File: src/rtl/ps_ram_rd_ctrl_pkg.sv
// ps_ram_rd_ctrl_pkg
// Constants and types shared by the playback RAM read controller and its
// sub-module. The capture-side write controller uses the same bank depth,
// so DEPTH lives here rather than inside either controller.
//   DEPTH      samples per bank (last address DEPTH-1)
//   AW         RAM address width
//   DW         sample width
//   rd_state_e read FSM state encoding
package ps_ram_rd_ctrl_pkg;

    localparam int unsigned DEPTH = 35500;
    localparam int unsigned AW    = 16;
    localparam int unsigned DW    = 16;

    typedef enum logic [1:0] {
        ST_IDLE    = 2'd0,
        ST_READY   = 2'd1,
        ST_FETCH   = 2'd2,
        ST_CAPTURE = 2'd3
    } rd_state_e;

endpackage

File: src/rtl/ps_ram_rd_ctrl_sync_rise_det.sv
// sync_rise_det
// Two-flop synchronizer for an asynchronous level, followed by a
// rising-edge detector. rise_out is a one-cycle pulse that is high in the
// cycle after the second synchronizer flop first captures a 1, so a level
// change becomes a registered effect downstream three edges after it is
// first sampled.
//   clk       destination clock
//   rst_n     asynchronous active-low reset
//   async_in  level from another clock domain
//   rise_out  one-cycle pulse per rising edge of async_in
module sync_rise_det (
    input  logic clk,
    input  logic rst_n,
    input  logic async_in,
    output logic rise_out
);

    logic meta_q, meta_d;
    logic sync_q, sync_d;
    logic prev_q, prev_d;

    always_comb begin
        meta_d = async_in;
        sync_d = meta_q;
        prev_d = sync_q;
    end

    always_ff @(posedge clk or negedge rst_n) begin
        if (!rst_n) begin
            meta_q <= 1'b0;
            sync_q <= 1'b0;
            prev_q <= 1'b0;
        end else begin
            meta_q <= meta_d;
            sync_q <= sync_d;
            prev_q <= prev_d;
        end
    end

    assign rise_out = sync_q & ~prev_q;

endmodule

File: src/rtl/ps_ram_rd_ctrl.sv
// ps_ram_rd_ctrl
// Ping-pong RAM read controller for the playback path. The PS fills two
// sample banks; this block streams one sample per DAC request out of the
// bank currently being read, reports which banks need a refill, and flags
// underruns (a request with no loaded bank).
//
// Handshake: dac_req is a one-cycle request pulse. The answer is a
// one-cycle dac_vld_out strobe with dac_data_out valid in the same cycle,
// two cycles after a serviced request or one cycle after a request that
// arrives with nothing loaded (data 0). Requests seen in FETCH/CAPTURE are
// dropped; the DAC spaces requests at least three cycles apart.
//
// Ports:
//   clk_100m, rst_n                system clock, async active-low reset
//   dac_req                        next-sample request pulse
//   sd_load_done                   PS level; each rising edge = bank filled
//   ram_dout1, ram_dout2           bank read data, one-cycle latency
//   en_rd1_out, en_rd2_out         bank read enables
//   addr_rd_out                    shared read address
//   dac_data_out, dac_vld_out      sample and its strobe
//   ram_1_empty_out, ram_2_empty_out  bank needs refill
//   underrun_out                   sticky underrun flag, cleared by reset
//   dbg_state_out                  current FSM state
module ps_ram_rd_ctrl
    import ps_ram_rd_ctrl_pkg::*;
#(
    parameter int unsigned BANK_DEPTH = DEPTH
) (
    input  logic          clk_100m,
    input  logic          rst_n,
    input  logic          dac_req,
    input  logic          sd_load_done,
    input  logic [DW-1:0] ram_dout1,
    input  logic [DW-1:0] ram_dout2,
    output logic          en_rd1_out,
    output logic          en_rd2_out,
    output logic [AW-1:0] addr_rd_out,
    output logic [DW-1:0] dac_data_out,
    output logic          dac_vld_out,
    output logic          ram_1_empty_out,
    output logic          ram_2_empty_out,
    output logic          underrun_out,
    output logic [1:0]    dbg_state_out
);

    localparam logic [AW-1:0] LAST_ADDR = AW'(BANK_DEPTH - 1);

    rd_state_e     state_q, state_d;
    logic [1:0]    bank_full_q, bank_full_d;
    logic          rd_bank_q, rd_bank_d;
    logic          load_ptr_q, load_ptr_d;
    logic [AW-1:0] addr_q, addr_d;
    logic [DW-1:0] dac_data_q, dac_data_d;
    logic          dac_vld_q, dac_vld_d;
    logic          underrun_q, underrun_d;

    logic          load_rise;
    logic [1:0]    bank_clr;
    logic [1:0]    bank_kept;
    logic          bank_swap;
    logic          en_rd1, en_rd2;

    sync_rise_det u_load_sync (
        .clk      (clk_100m),
        .rst_n    (rst_n),
        .async_in (sd_load_done),
        .rise_out (load_rise)
    );

    always_comb begin
        state_d    = state_q;
        addr_d     = addr_q;
        rd_bank_d  = rd_bank_q;
        dac_data_d = dac_data_q;
        dac_vld_d  = 1'b0;
        underrun_d = underrun_q;
        bank_clr   = 2'b00;
        bank_swap  = 1'b0;
        en_rd1     = 1'b0;
        en_rd2     = 1'b0;

        unique case (state_q)
            ST_IDLE: begin
                // Nothing to play: answer with silence so the DAC keeps
                // its frame timing, and remember that it happened.
                if (dac_req) begin
                    dac_data_d = '0;
                    dac_vld_d  = 1'b1;
                    underrun_d = 1'b1;
                end
                if (bank_full_q[rd_bank_q]) begin
                    state_d = ST_READY;
                end
            end
            ST_READY: begin
                if (dac_req) begin
                    state_d = ST_FETCH;
                end
            end
            ST_FETCH: begin
                en_rd1  = ~rd_bank_q;
                en_rd2  = rd_bank_q;
                state_d = ST_CAPTURE;
            end
            ST_CAPTURE: begin
                dac_data_d = rd_bank_q ? ram_dout2 : ram_dout1;
                dac_vld_d  = 1'b1;
                if (addr_q == LAST_ADDR) begin
                    addr_d             = '0;
                    bank_clr[rd_bank_q] = 1'b1;
                    rd_bank_d          = ~rd_bank_q;
                    bank_swap          = 1'b1;
                end else begin
                    addr_d  = addr_q + AW'(1);
                    state_d = ST_READY;
                end
            end
            default: begin
                state_d = ST_IDLE;
            end
        endcase

        // A load is accepted only into a bank that is empty once this
        // cycle's clear is applied, so a load landing on the bank that is
        // just being released still takes effect (set wins over clear).
        bank_kept   = bank_full_q & ~bank_clr;
        bank_full_d = bank_kept;
        load_ptr_d  = load_ptr_q;
        if (load_rise && !bank_kept[load_ptr_q]) begin
            bank_full_d[load_ptr_q] = 1'b1;
            load_ptr_d              = ~load_ptr_q;
        end

        // After a swap, continue straight on if the other bank is ready.
        if (bank_swap) begin
            state_d = bank_full_d[rd_bank_d] ? ST_READY : ST_IDLE;
        end
    end

    always_ff @(posedge clk_100m or negedge rst_n) begin
        if (!rst_n) begin
            state_q     <= ST_IDLE;
            bank_full_q <= 2'b00;
            rd_bank_q   <= 1'b0;
            load_ptr_q  <= 1'b0;
            addr_q      <= '0;
            dac_data_q  <= '0;
            dac_vld_q   <= 1'b0;
            underrun_q  <= 1'b0;
        end else begin
            state_q     <= state_d;
            bank_full_q <= bank_full_d;
            rd_bank_q   <= rd_bank_d;
            load_ptr_q  <= load_ptr_d;
            addr_q      <= addr_d;
            dac_data_q  <= dac_data_d;
            dac_vld_q   <= dac_vld_d;
            underrun_q  <= underrun_d;
        end
    end

    // Read enables decode straight from state so an asynchronous reset
    // during FETCH removes them immediately.
    assign en_rd1_out      = en_rd1;
    assign en_rd2_out      = en_rd2;
    assign addr_rd_out     = addr_q;
    assign dac_data_out    = dac_data_q;
    assign dac_vld_out     = dac_vld_q;
    assign ram_1_empty_out = ~bank_full_q[0];
    assign ram_2_empty_out = ~bank_full_q[1];
    assign underrun_out    = underrun_q;
    assign dbg_state_out   = state_q;

endmodule

File: config.mk
export PLATFORM = ihp-sg13g2
export DESIGN_NAME = ps_ram_rd_ctrl
export DESIGN_NICKNAME = d
export VERILOG_FILES = /design/src/rtl/ps_ram_rd_ctrl_pkg.sv /design/src/rtl/ps_ram_rd_ctrl_sync_rise_det.sv /design/src/rtl/ps_ram_rd_ctrl.sv
export SDC_FILE = /design/constraint.sdc
export NUM_CORES = 1
export LEC_CHECK = 0
export ABC_CLOCK_PERIOD_IN_PS = 4100
export CAP_MARGIN = 20
export CORE_AREA = 20 20 124 127
export CTS_CLUSTER_DIAMETER = 40
export DETAILED_ROUTE_END_ITERATION = 8
export DIE_AREA = 0 0 144 147
export DONT_BUFFER_PORTS = 1
export PLACE_DENSITY_LB_ADDON = 0.3
export SLEW_MARGIN = 5
export SYNTH_ARGS = -nofsm -noshare
export SYNTH_HDL_FRONTEND = slang
export SYNTH_SLANG_ARGS = --single-unit
File: constraint.sdc
create_clock -name clk_100m -period 4.1 [get_ports clk_100m]
set_clock_uncertainty 0.2 [all_clocks]
set_input_delay 0.82 -clock clk_100m [delete_from_list [all_inputs] [get_ports clk_100m]]
set_output_delay 0.82 -clock clk_100m [all_outputs]
set_load 0.1 [all_outputs]
# ---- Word level (Yosys, flattened, before mapping)
# Index checks and enable logic that the tools add are counted.
dict set report word_totals {
  mem_count 0
  elab_cells 74
  input_bits 36
  output_inout_bits 40
  mem_bits_ro 0
  mem_bits_rw 0
  latchBits 0
  reg_bits 43
}
dict set report classes {
  add_sub_neg 1
  n_reduce_logical 9
  magnitude_cmp 5
  mul 0
  n_div 0
  bitwise_logic 9
  n_shift 0
  eq_ne 8
  n_mux 31
}
# operator count
set op_table {}
lappend op_table {{$mux W16} 3}
lappend op_table {{$pmux W16 S2} 1}
lappend op_table {{$add A16 B1 Y16 const B} 1}
lappend op_table {{$eq A16 B16 Y1 const B} 1}
lappend op_table {{$mux W1} 16}
lappend op_table {{$mux W2} 7}
lappend op_table {{$ne A3 B3 Y1 const B} 3}
lappend op_table {{$pmux W2 S4} 1}
lappend op_table {{$lt A1 B2 Y1 const B} 3}
lappend op_table {{$not A1 Y1} 5}
lappend op_table {{$eq A2 B2 Y1 const B} 2}
lappend op_table {{$reduce_and A2 Y1} 2}
lappend op_table {{$logic_and A1 B1 Y1} 3}
lappend op_table {{$reduce_and A3 Y1} 1}
lappend op_table {{$and A2 B2 Y2} 1}
lappend op_table {{$demux W1 S1} 2}
lappend op_table {{$eq A2 B1 Y1 const B} 1}
lappend op_table {{$ge A1 B1 Y1 const B} 2}
lappend op_table {{$logic_not A2 Y1} 1}
lappend op_table {{$ne A2 B2 Y1 const B} 1}
lappend op_table {{$not A2 Y2} 1}
lappend op_table {{$or A2 B2 Y2} 1}
lappend op_table {{$pmux W1 S2} 1}
lappend op_table {{$reduce_bool A2 Y1} 1}
lappend op_table {{other kinds (2)} 2}

# ---- Depth between registers and ports, before layout
# Gate-level depths: netlist of the first run.
dict set report depth {
  word_depth 17
  ltp_mapped 6
  mapped_depth_nobuf 5
}

# ---- By module
# From an unflattened synthesis of the first run, not the netlist that was laid out.
dict set report hier_totals {
  cells_unflattened 199
  hier_area_um2 3718.9
}
# module seq_area_each_um2 cells_each area_per_inst_um2 n_inst
set by_module_without_submodules {}
lappend by_module_without_submodules {ps_ram_rd_ctrl 1959.6 195 3559.2 1}
lappend by_module_without_submodules {sync_rise_det 147.0 4 159.7 1}

# ---- Worst setup path after synthesis of the first run
# OpenSTA, ideal clock, no wires.
dict set report synth_timing {
  path_type {reg2out}
  start {register state_q[1], in the netlist dbg_state_out[1]}
  end {output port en_rd1_out}
  path_buffers 0
  path_slack_ns 1.698
  required_ns 3.080
  stages_incl_launch_ff 3
  t_arrival_ns 1.382
  cell_sequence {dfrbpq_1 > nor2b_1 > nor2b_1}
}
dict set report synth_via {
  elab_chain_cells 2
}
# item line_no
set synth_lines {}
lappend synth_lines {{start, declared} ps_ram_rd_ctrl.sv:48} ;# rd_state_e state_q, state_d;
lappend synth_lines {{start signal, assigned} ps_ram_rd_ctrl.sv:151} ;# state_q <= state_d;
lappend synth_lines {{$eq A2 B2 Y1} ps_ram_rd_ctrl.sv:82} ;# unique case (state_q)
lappend synth_lines {{$mux W1} ps_ram_rd_ctrl.sv:82}
lappend synth_lines {{end, declared} ps_ram_rd_ctrl.sv:35} ;# output logic en_rd1_out,
# No other way between the ends.

# ---- Worst setup path after layout of the first run
# Same ends and word-level chain as after synthesis.

==> results of run 1 <==
[layer usage]
| layer | global-route usage | share of wire | up-vias |
|---|---|---|---|
| Metal4 | 0 | 0.010 | 0 |
| Metal5 | 0 | 0 | - |
| Metal1 | - | - | 732 |
| Metal3 | 0.06749 | 0.40 | 17 |
| Metal2 | 0.1324 | 0.59 | 606 |
[synth_stat cells]
cell / n
xor2_1: 5
nor4_2: 1
dfrbpq_1: 43
or3_1: 1
o21ai_1: 10
a22oi_1: 16
and3_1: 1
nor3_2: 1
a221oi_1: 1
nor2_1: 5
nor3_1: 6
buf_1: 5
buf_2: 1
a21oi_1: 6
nor4_1: 3
nand2b_1: 7
nand4_1: 3
nor2b_2: 1
or4_1: 2
nand3b_1: 1
nor2b_1: 3
or2_1: 3
nand3_1: 5
mux2_1: 17
buf_4: 1
nand2_1: 12
xnor2_1: 9
inv_1: 23
and2_1: 4
[state kept, by name, summed over array words and instances, names as in the netlist]
signal	count
dac_vld_out	1
dbg_state_out	2
underrun_out	1
dac_data_out	16
load_ptr_q	1
u_load_sync.prev_q	1
u_load_sync.meta_q	1
rd_bank_q	1
u_load_sync.prev_d	1
addr_rd_out	16
bank_full_q	2
[power by group]
part           internal [W]  switching (W)  total (W)
logic             0.0000690      0.0000856   0.000155
registers          0.000708       0.000389    0.00110
clock network     0.0000843      0.0000946   0.000179
[metrics by stage]
| step | total power [W] | worst slack [ns] | utilization | area (um^2) | hold slack [ns] |
|---|---|---|---|---|---|
| 5_1_grt | 0.001491 | 1.210 | 0.3664 | 3877 | 0.03502 |
| 4_1_cts | 0.001447 | 1.289 | 0.3664 | 3877 | 0.02498 |
| 6_report | 0.001431 | 1.351 | 0.3664 | 3877 | 0.02207 |
| 3_3_place_gp | 0.001261 | 1.553 | 0.3500 | 3703 | -0.01492 |
| 2_1_floorplan | 0.001210 | 1.698 | - | 3698 | -0.01642 |
| 3_5_place_dp | 0.001266 | 1.552 | 0.3500 | 3703 | -0.01496 |
[cells by family (layout without fill, tap and decap cells)]
| kind of cell | after synthesis | after routing | share of synthesized area |
|---|---|---|---|
| XOR/XNOR | 14 | 14 | 0.05496 |
| flip-flops | 43 | 43 | 0.5698 |
| multiplexers | 17 | 17 | 0.08343 |
| buffers and inverters | 30 | 47 | 0.05006 |
| AO/OA/AOI/OAI | 33 | 33 | 0.09014 |
| AND/OR/NAND/NOR | 59 | 59 | 0.1516 |
[final cells by class]
class                   instances  area (um^2)
repair buffers                 10        81.65
inverters                      23        125.2
fillers                       656         6704
multi-input cells             123         1406
clock inverters                 5        27.22
clock buffers                   9        130.6
flip-flops and latches         43         2107
[path summary, 6_finish.rpt]
check | startpoint | endpoint | slack [ns] | depth (start not counted)
worst max-delay path | dbg_state_out[1] | en_rd1_out | 1.35 | 2
worst min-delay path | u_load_sync.prev_d | u_load_sync.prev_q | 0.02 | 0
worst max register to register | dbg_state_out[0] | addr_rd_out[14] | 1.90 | 5
worst min register to register | u_load_sync.prev_d | u_load_sync.prev_q | 0.02 | 0
max in group asynchronous | rst_n | dac_data_out[1] | 3.17 | 0
min in group asynchronous | rst_n | addr_rd_out[7] | 0.50 | 0
[what timing repair did]
item | CTS | global route
resized for setup | 0 | 0
hold endpoints to repair | 1 | 0
setup buffers | 0 | 0
hold buffers | 1 | 0
==> metrics.txt, run 1 <==
pins over their fanout limit 0; worst skew pair latency 0.22 ns; maxcap violations 0; Root Driver buf_4; Cells after Synth 196; min Tclk post-route 2.749 ns; Hold Vio Cnt, Final 0; CP Capture Type output pin; Vias/cell 6.362; Synth area leaders dfrbpq_1, mux2_1, a22oi_1; Iter 0 DRT Violations 133; Distinct cells, synth 29; top cell type by total area after synthesis dfrbpq_1; commonest cells after routing, fill and taps aside dfrbpq_1, inv_1, mux2_1, a22oi_1, nand2_1; PortBufs 0; GRT overflow 0; Worst-path clk slew 0.05 ns; register area share after synthesis 0.5698; CP Class reg -> out; Leak 436.1 nW; Final period util 0.6705; DP HPWL 5.564 mm; routed length per instance 33.48 um; Synth top area share 0.5698; Mapped Area 3698 um^2; Non-Filler Instances 213; Mapped Avg Cell Area 18.87 um^2; max frequency 363.7 MHz; final setup fails 0; CTS tree done; Die Height 147 um; H-tree depth 3; Crit path largest cell delay 0.72 ns; CTS buffer count 9; boundary pin count 76; register bit count reported by yosys 43; Max rail drop VDD 1.966 mV; n_taps 0; n_diodes 0; gpl congestion 0.5130; Worst EP required 3.08 ns; Synth-to-Final Area Change 4.858%; die area 21170 um^2; Cell Rows 27; fin nets 246; Max Slew Vio Count 0; status finished, final reports clean; CP arrival 1.73 ns; wire length on Metal2 4.205 mm; largest net degree at the start of global routing 44; RSZ-0062 raised after global routing false; Max clock buf depth 2; HP Class reg -> reg; DR pass1 iterations 4; Max FO, Critical Path 8; Total Routing Usage GR 0.04773; Setup crit start kind register; DRC errors left 0; cells along the critical path nor2b_1 -> nor2b_1; die width 144 um; Inst Count DP 198; Post-Syn Nets 232; Critical Path Slowest Stage Cell nor2b_1; Rel. slew slack 0.6625; via count 1355; clock sinks 43; Starting Density 0.3495; most common cell after layout, fill and taps aside dfrbpq_1; setup TNS 0 ns; Ys Warns 1; vias in the first global route 1444; crit-path leading delay family simple AND/OR/NAND/NOR gates; Worst-Margin Slew 0.8462 ns; pwr dens 368.9 nW/um^2; WL Metal3 2.851 mm; Routed Antenna Nets 0; initial antenna violation count 0; CP dominant cell by count nor2b_1; Routed WL 7.131 mm; Buf/Inv on CP 0; layout cell share with drive strength beyond 1 0.05634; routed wl Metal4 73 um; first-pass GRT wire length 10.97 mm; core area 10580 um^2
Note: power is estimated with default switching activity, not from simulation.
==> run 2, diff against run 1 <==
--- a/config.mk
+++ b/config.mk
@@ -5,7 +5,7 @@
 export SDC_FILE = /design/constraint.sdc
 export NUM_CORES = 1
 export LEC_CHECK = 0
-export ABC_CLOCK_PERIOD_IN_PS = 4100
+export ABC_CLOCK_PERIOD_IN_PS = 2500
 export CAP_MARGIN = 20
 export CORE_AREA = 20 20 124 127
 export CTS_CLUSTER_DIAMETER = 40
==> constraint.sdc (replaced) <==
create_clock -name clk_100m -period 2.5 [get_ports clk_100m]
set_clock_uncertainty 0.2 [all_clocks]
set_input_delay 0.5 -clock clk_100m [delete_from_list [all_inputs] [get_ports clk_100m]]
set_output_delay 0.5 -clock clk_100m [all_outputs]
set_load 0.1 [all_outputs]
==> run 2 against run 1 <==
Compared with the run above:
- first-iteration DRC count down 62%
- final area up 3.0%
- flip-flop and latch count unchanged
- non-clock buffer count up 16
- core utilization up 1.1 points
- global-route usage up 0.19 points
- hold slack better by 0.00078 ns
- combinational power rose to 3.0 times the previous value
- largest cell class unchanged
==> metrics.txt, run 2 (synthesis gave the netlist of run 1 again) <==
length in cells of the worst reg-to-reg path 7 (+2); Metal2 usage 0.1390 (+0.006642); Iter 0 DRT Violations 50 (-62%); Hold Vio Cnt, Final 0 (unchanged); CP Capture Type register; commonest cells after routing, fill and taps aside dfrbpq_1, inv_1, buf_1, mux2_1, a22oi_1; n_taps 0 (unchanged); Max clock buf depth 2 (unchanged); boundary pin count 76 (unchanged); n_diodes 0 (unchanged); core area 10580 um^2 (unchanged); largest net degree at the start of global routing 44 (unchanged); gpl congestion 0.5133 (about the same); die area 21170 um^2 (unchanged); Leak 425.8 nW (-2.4%); DR pass1 iterations 4 (unchanged); Setup crit start kind register; min Tclk post-route 1.839 ns; Vias/cell 6.367 (about the same); DRC errors left 0 (unchanged); CTS buffer count 9 (unchanged); Starting Density 0.3495 (unchanged); Synth-to-Final Area Change 8.047%; CTS tree done; Root Driver buf_4; post-route cell area 3995 um^2 (+3.0%); clock sinks 43 (unchanged); Crit path largest cell delay 0.39 ns (-0.33 ns); Final Util 0.3776 (+0.01115); fin nets 262 (+6.5%); Worst Slack Setup Final 0.6608 ns (-0.6899 ns); Cell Rows 27 (unchanged); Routed WL 7.295 mm (+2.3%); GRT busiest layer Metal2; routed length per instance 31.86 um (-4.8%); Critical Path Slowest Stage Cell buf_1; Final period util 0.7357; DP HPWL 5.650 mm (+1.6%); FF-to-FF End dac_data_out[2]; Max FO, Critical Path 8 (unchanged); Max rail drop VDD 12.20 mV (+520%); maxcap violations 0 (unchanged); CP Class reg -> reg; GRT overflow 0 (unchanged); H-tree depth 3 (unchanged); max frequency 543.7 MHz; status finished, final reports clean; initial antenna violation count 0 (unchanged); Routed Antenna Nets 0 (unchanged); die width 144 um (unchanged); RSZ-0062 raised after global routing false; pins over their fanout limit 0 (unchanged); final setup fails 0 (unchanged); hold-critical path endpoint u_load_sync.prev_q; Die Height 147 um (unchanged); Rel. slew slack 0.7994 (+0.1369); Worst-Margin Slew 0.5030 ns (-0.3432 ns); CP dominant cell by count buf_1; HP Class reg -> reg; Total Routing Usage GR 0.04967 (+0.001934); worst skew pair latency 0.23 ns (about the same); pwr dens 595.2 nW/um^2 (+61%); Post-CTS Setup Inserts 0 (unchanged); layout cell share with drive strength beyond 1 0.05677 (+0.0004305); first-pass GRT wire length 11.31 mm (+3.2%); Max Slew Vio Count 0 (unchanged); Placement Setup Slack 0.6563 ns (-0.8961 ns); Worst-path clk slew 0.05 ns (about the same); most common cell after layout, fill and taps aside dfrbpq_1; setup TNS 0 ns (unchanged); Worst EP required 2.42 ns (-0.66 ns); Global Route Metal3 Usage 0.06929 (+0.001793); hold_sp u_load_sync.prev_d; cells along the critical path buf_1 -> nor3_1 -> nor2_1 -> buf_1 -> buf_1 -> a22oi_1 -> inv_1; Metal4 Track Usage GR 0 (unchanged); R2R Setup Slk 0.66 ns (-1.24 ns); area post-placement 3821 um^2 (+3.2%); vias in the first global route 1603 (+11%); hold path cells 0 (unchanged); Critical R2R Launch dbg_state_out[1]; via count 1458 (+7.6%); CP arrival 1.75 ns (+0.02 ns); PortBufs 0 (unchanged)
[run 2: area by class of cell]
class | count | area (um^2)
Timing Repair Buffer | 26 | 199.6
Multi-Input combinational cell | 123 | 1406
Sequential cell | 43 | 2107
Clock buffer | 9 | 130.6
Clock inverter | 5 | 27.22
Fill cell | 679 | 6586
Inverter | 23 | 125.2
[run 2: through the flow]
step	hold WS (ns)	power [W]	instances
4_1_cts	0.02537	0.002403	229
3_5_place_dp	-0.01578	0.002103	214
3_3_place_gp	-0.01609	0.002093	214
2_1_floorplan	-0.01642	0.001985	196
5_1_grt	0.03422	0.002487	229
6_report	0.02285	0.002378	229
[run 2: what timing repair did]
| item | 4_1_cts | 5_1_grt |
|---|---|---|
| hold buffers | 1 | 0 |
| gates resized for setup | 0 | 0 |
| endpoints found under the hold margin | 1 | 0 |
[run 2: where the power goes]
part	switching, W	total, W	internal, W
Clock	0.000161	0.000299	0.000138
Sequential	0.000449	0.00161	0.00116
Combinational	0.000340	0.000469	0.000129
[run 2: critical path, delay by kind of cell, from the launching register on]
| family | cells | cell delay [ns] |
|---|---|---|
| buf+inv | 4 | 0.79 |
| flops | 1 | 0.23 |
| simple gates | 2 | 0.39 |
| compound gates | 1 | 0.11 |
[run 2: worst max-delay path by stage]
| stage | startpoint | endpoint | slack (ns) | depth (start not counted) |
|---|---|---|---|---|
| 2_1_floorplan | dbg_state_out[1] | en_rd1_out | 0.42 | 2 |
| 4_1_cts | dbg_state_out[1] | dac_data_out[2] | 0.64 | 7 |
| 3_5_place_dp | dbg_state_out[1] | dac_data_out[6] | 0.66 | 7 |
| 6_report | dbg_state_out[1] | dac_data_out[2] | 0.66 | 7 |
| 3_3_place_gp | dbg_state_out[1] | dac_data_out[6] | 0.71 | 7 |
| 5_1_grt | dbg_state_out[1] | dac_data_out[5] | 0.49 | 7 |
[run 2: per-layer routing]
layer | routed length (um) | up-vias
Metal4 | 105 | 0
Metal3 | 2939 | 10
Metal5 | 0 | -
Metal1 | - | 771
Metal2 | 4250 | 677
==> run 3, diff against run 2 <==
--- a/config.mk
+++ b/config.mk
@@ -5,7 +5,7 @@
 export SDC_FILE = /design/constraint.sdc
 export NUM_CORES = 1
 export LEC_CHECK = 0
-export ABC_CLOCK_PERIOD_IN_PS = 2500
+export ABC_CLOCK_PERIOD_IN_PS = 1500
 export CAP_MARGIN = 20
 export CORE_AREA = 20 20 124 127
 export CTS_CLUSTER_DIAMETER = 40
==> constraint.sdc (replaced) <==
create_clock -name clk_100m -period 1.5 [get_ports clk_100m]
set_clock_uncertainty 0.2 [all_clocks]
set_input_delay 0.3 -clock clk_100m [delete_from_list [all_inputs] [get_ports clk_100m]]
set_output_delay 0.3 -clock clk_100m [all_outputs]
set_load 0.1 [all_outputs]
==> run 3 against run 2 <==
Compared with the run above:
- the flow now finishes with violations (max-fanout violations)
- total power increased by 74%
- non-clock buffer count increased by 29
- first-iteration DRC count increased by 38%
- sequential share of layout area decreased by 4.1 points
- global-route usage increased by 0.11 points
- routed wire length increased by 8.8%
- flip-flop and latch count unchanged
- sequential power increased by 52%
- count of clock-buffer cells in the layout increased by 2
- critical path type is now reg -> out
- critical endpoint is now en_rd1_out
- highest routed layer unchanged
==> metrics.txt, run 3 (synthesis gave the netlist of run 1 again) <==
H-tree depth 3 (unchanged); layout cell share with drive strength beyond 1 0.1808 (+0.1240); Fill cells 662 (-2.5%); Iter 0 DRT Violations 69 (+38%); routed wl Metal4 66 um (-37%); DP HPWL 5.861 mm (+3.7%); Max FO, Critical Path 8 (unchanged); core area 10580 um^2 (unchanged); clock sinks 43 (unchanged); Synth-to-Final Area Change 18.74%; first-pass GRT wire length 11.46 mm (+1.3%); DRC errors left 0 (unchanged); routed length per instance 30.52 um (-4.2%); Setup crit start kind register; CP Class reg -> out; CP arrival 0.90 ns (-0.85 ns); Starting Density 0.3495 (unchanged); status finished with violations; Routed WL 7.935 mm (+8.8%); pwr dens 941.8 nW/um^2 (+58%); Clock Power Share 0.125 (about the same); Die Height 147 um (unchanged); final setup fails 0 (unchanged); worst skew pair latency 0.23 ns (about the same); Rel. slew slack 0.7997 (about the same); gpl congestion 0.5162 (+0.56%); Leak 407.0 nW (-4.4%); Int Pwr 0.002504 W (+75%); RSZ-0062 raised after global routing false; setup TNS 0 ns (unchanged); most common cell after layout, fill and taps aside buf_1; max frequency 716.0 MHz; total power 0.004135 W (+74%); maxcap violations 0 (unchanged); n_diodes 0 (unchanged); PortBufs 0 (unchanged); combinational power share 0.282 (+0.085); WL Metal3 3.331 mm (+13%); DR pass1 iterations 6 (+2); Hold Vio Cnt, Final 0 (unchanged); Worst EP required 1.00 ns (-1.42 ns); min Tclk post-route 1.397 ns; wire length on Metal2 4.536 mm (+6.7%); Reg area 2136 um^2 (+1.4%); die area 21170 um^2 (unchanged); Sw Ratio 0.3945 (-0.004683); CP Capture Type output pin; via count 1545 (+6.0%); vias in the first global route 1630 (+1.7%); Routed Antenna Nets 0 (unchanged); Final period util 0.9310; fin nets 291 (+11%); largest net degree at the start of global routing 36 (-18%); Max clock buf depth 2 (unchanged); Worst-Margin Slew 0.5023 ns (-0.0007572 ns); Total Routing Usage GR 0.05080 (+0.001132); pins over their fanout limit 3 (+3); Cell Rows 27 (unchanged); Switch Pwr 0.001631 W (+72%); failing checks max-fanout violations; GRT overflow 0 (unchanged); commonest cells after routing, fill and taps aside buf_1, inv_1, dfrbpq_1, mux2_1; Vias/cell 5.942 (-6.7%); initial antenna violation count 0 (unchanged); Max rail drop VDD 7.348 mV (-40%); boundary pin count 76 (unchanged); # resized after CTS 0 (unchanged); Max Slew Vio Count 0 (unchanged); CTS buffer count 9 (unchanged); CTS tree done; Multi-input gate area 1410 um^2 (+0.26%); n_taps 0 (unchanged); Sequential Power Share 0.593 (-0.084); die width 144 um (unchanged); HP Class reg -> reg; Root Driver buf_4; Worst-path clk slew 0.04 ns (about the same)
==> run 3: layer usage <==
metal   global-route usage  part of all wire  vias to the layer above
Metal3             0.07418              0.42                       18
Metal2              0.1377              0.57                      695
Metal4                   0            0.0083                        0
Metal5                   0                 0                        -
Metal1                   -                 -                      832
==> run 3: metrics by stage <==
step                        util  area [um^2]  setup slack, ns  hold WS [ns]  instances
final                     0.4150         4391           0.1034       0.02271        260
after floorplan                -         3730         -0.03487      -0.01642        196
after detailed placement  0.3848         4072          0.08000      -0.01452        234
after CTS                 0.4088         4326          0.06761      0.002853        255
after global placement    0.3848         4072           0.1329      -0.01619        234
after global routing      0.4150         4391          0.03556       0.02923        260
==> run 3: worst paths after layout <==
path | from | endpoint | slack, ns | depth (start not counted)
max reg2reg | addr_rd_out[10] | dbg_state_out[0] | 0.11 | 5
min reg2reg | u_load_sync.prev_d | u_load_sync.prev_q | 0.02 | 0
min | u_load_sync.prev_d | u_load_sync.prev_q | 0.02 | 0
min in group asynchronous | rst_n | addr_rd_out[13] | 0.36 | 1
max | dbg_state_out[1] | en_rd1_out | 0.10 | 3
max in group asynchronous | rst_n | u_load_sync.meta_q | 0.33 | 1
==> run 3: critical path, stage by stage (launching register included) <==
cell,delay [ns]
dfrbpq_2,0.23
nor2b_1,0.17
nor2b_2,0.15
buf_8,0.12
==> run 3: repair_timing <==
action | 4_1_cts | 5_1_grt
hold buffers | 5 | 3
setup buffers | 0 | 1
setup endpoints to repair | 0 | 1
hold endpoints to repair | 12 | 9
==> run 3: power groups by stage <==
stage	Clock [W]	Sequential, W	Combinational, W
2_1_floorplan	0	0.00297	0.000354
3_5_place_dp	0	0.00248	0.00115
6_report	0.000518	0.00245	0.00117
5_1_grt	0.000577	0.00248	0.00125
3_3_place_gp	0	0.00247	0.00115
4_1_cts	0.000535	0.00246	0.00116
==> run 3: layout make-up <==
class	count	share of cell area
Clock buffer	11	0.03306
Clock inverter	5	0.006198
Inverter	23	0.02851
Multi-Input combinational cell	123	0.3211
Sequential cell	43	0.4864
Timing Repair Buffer	55	0.1248
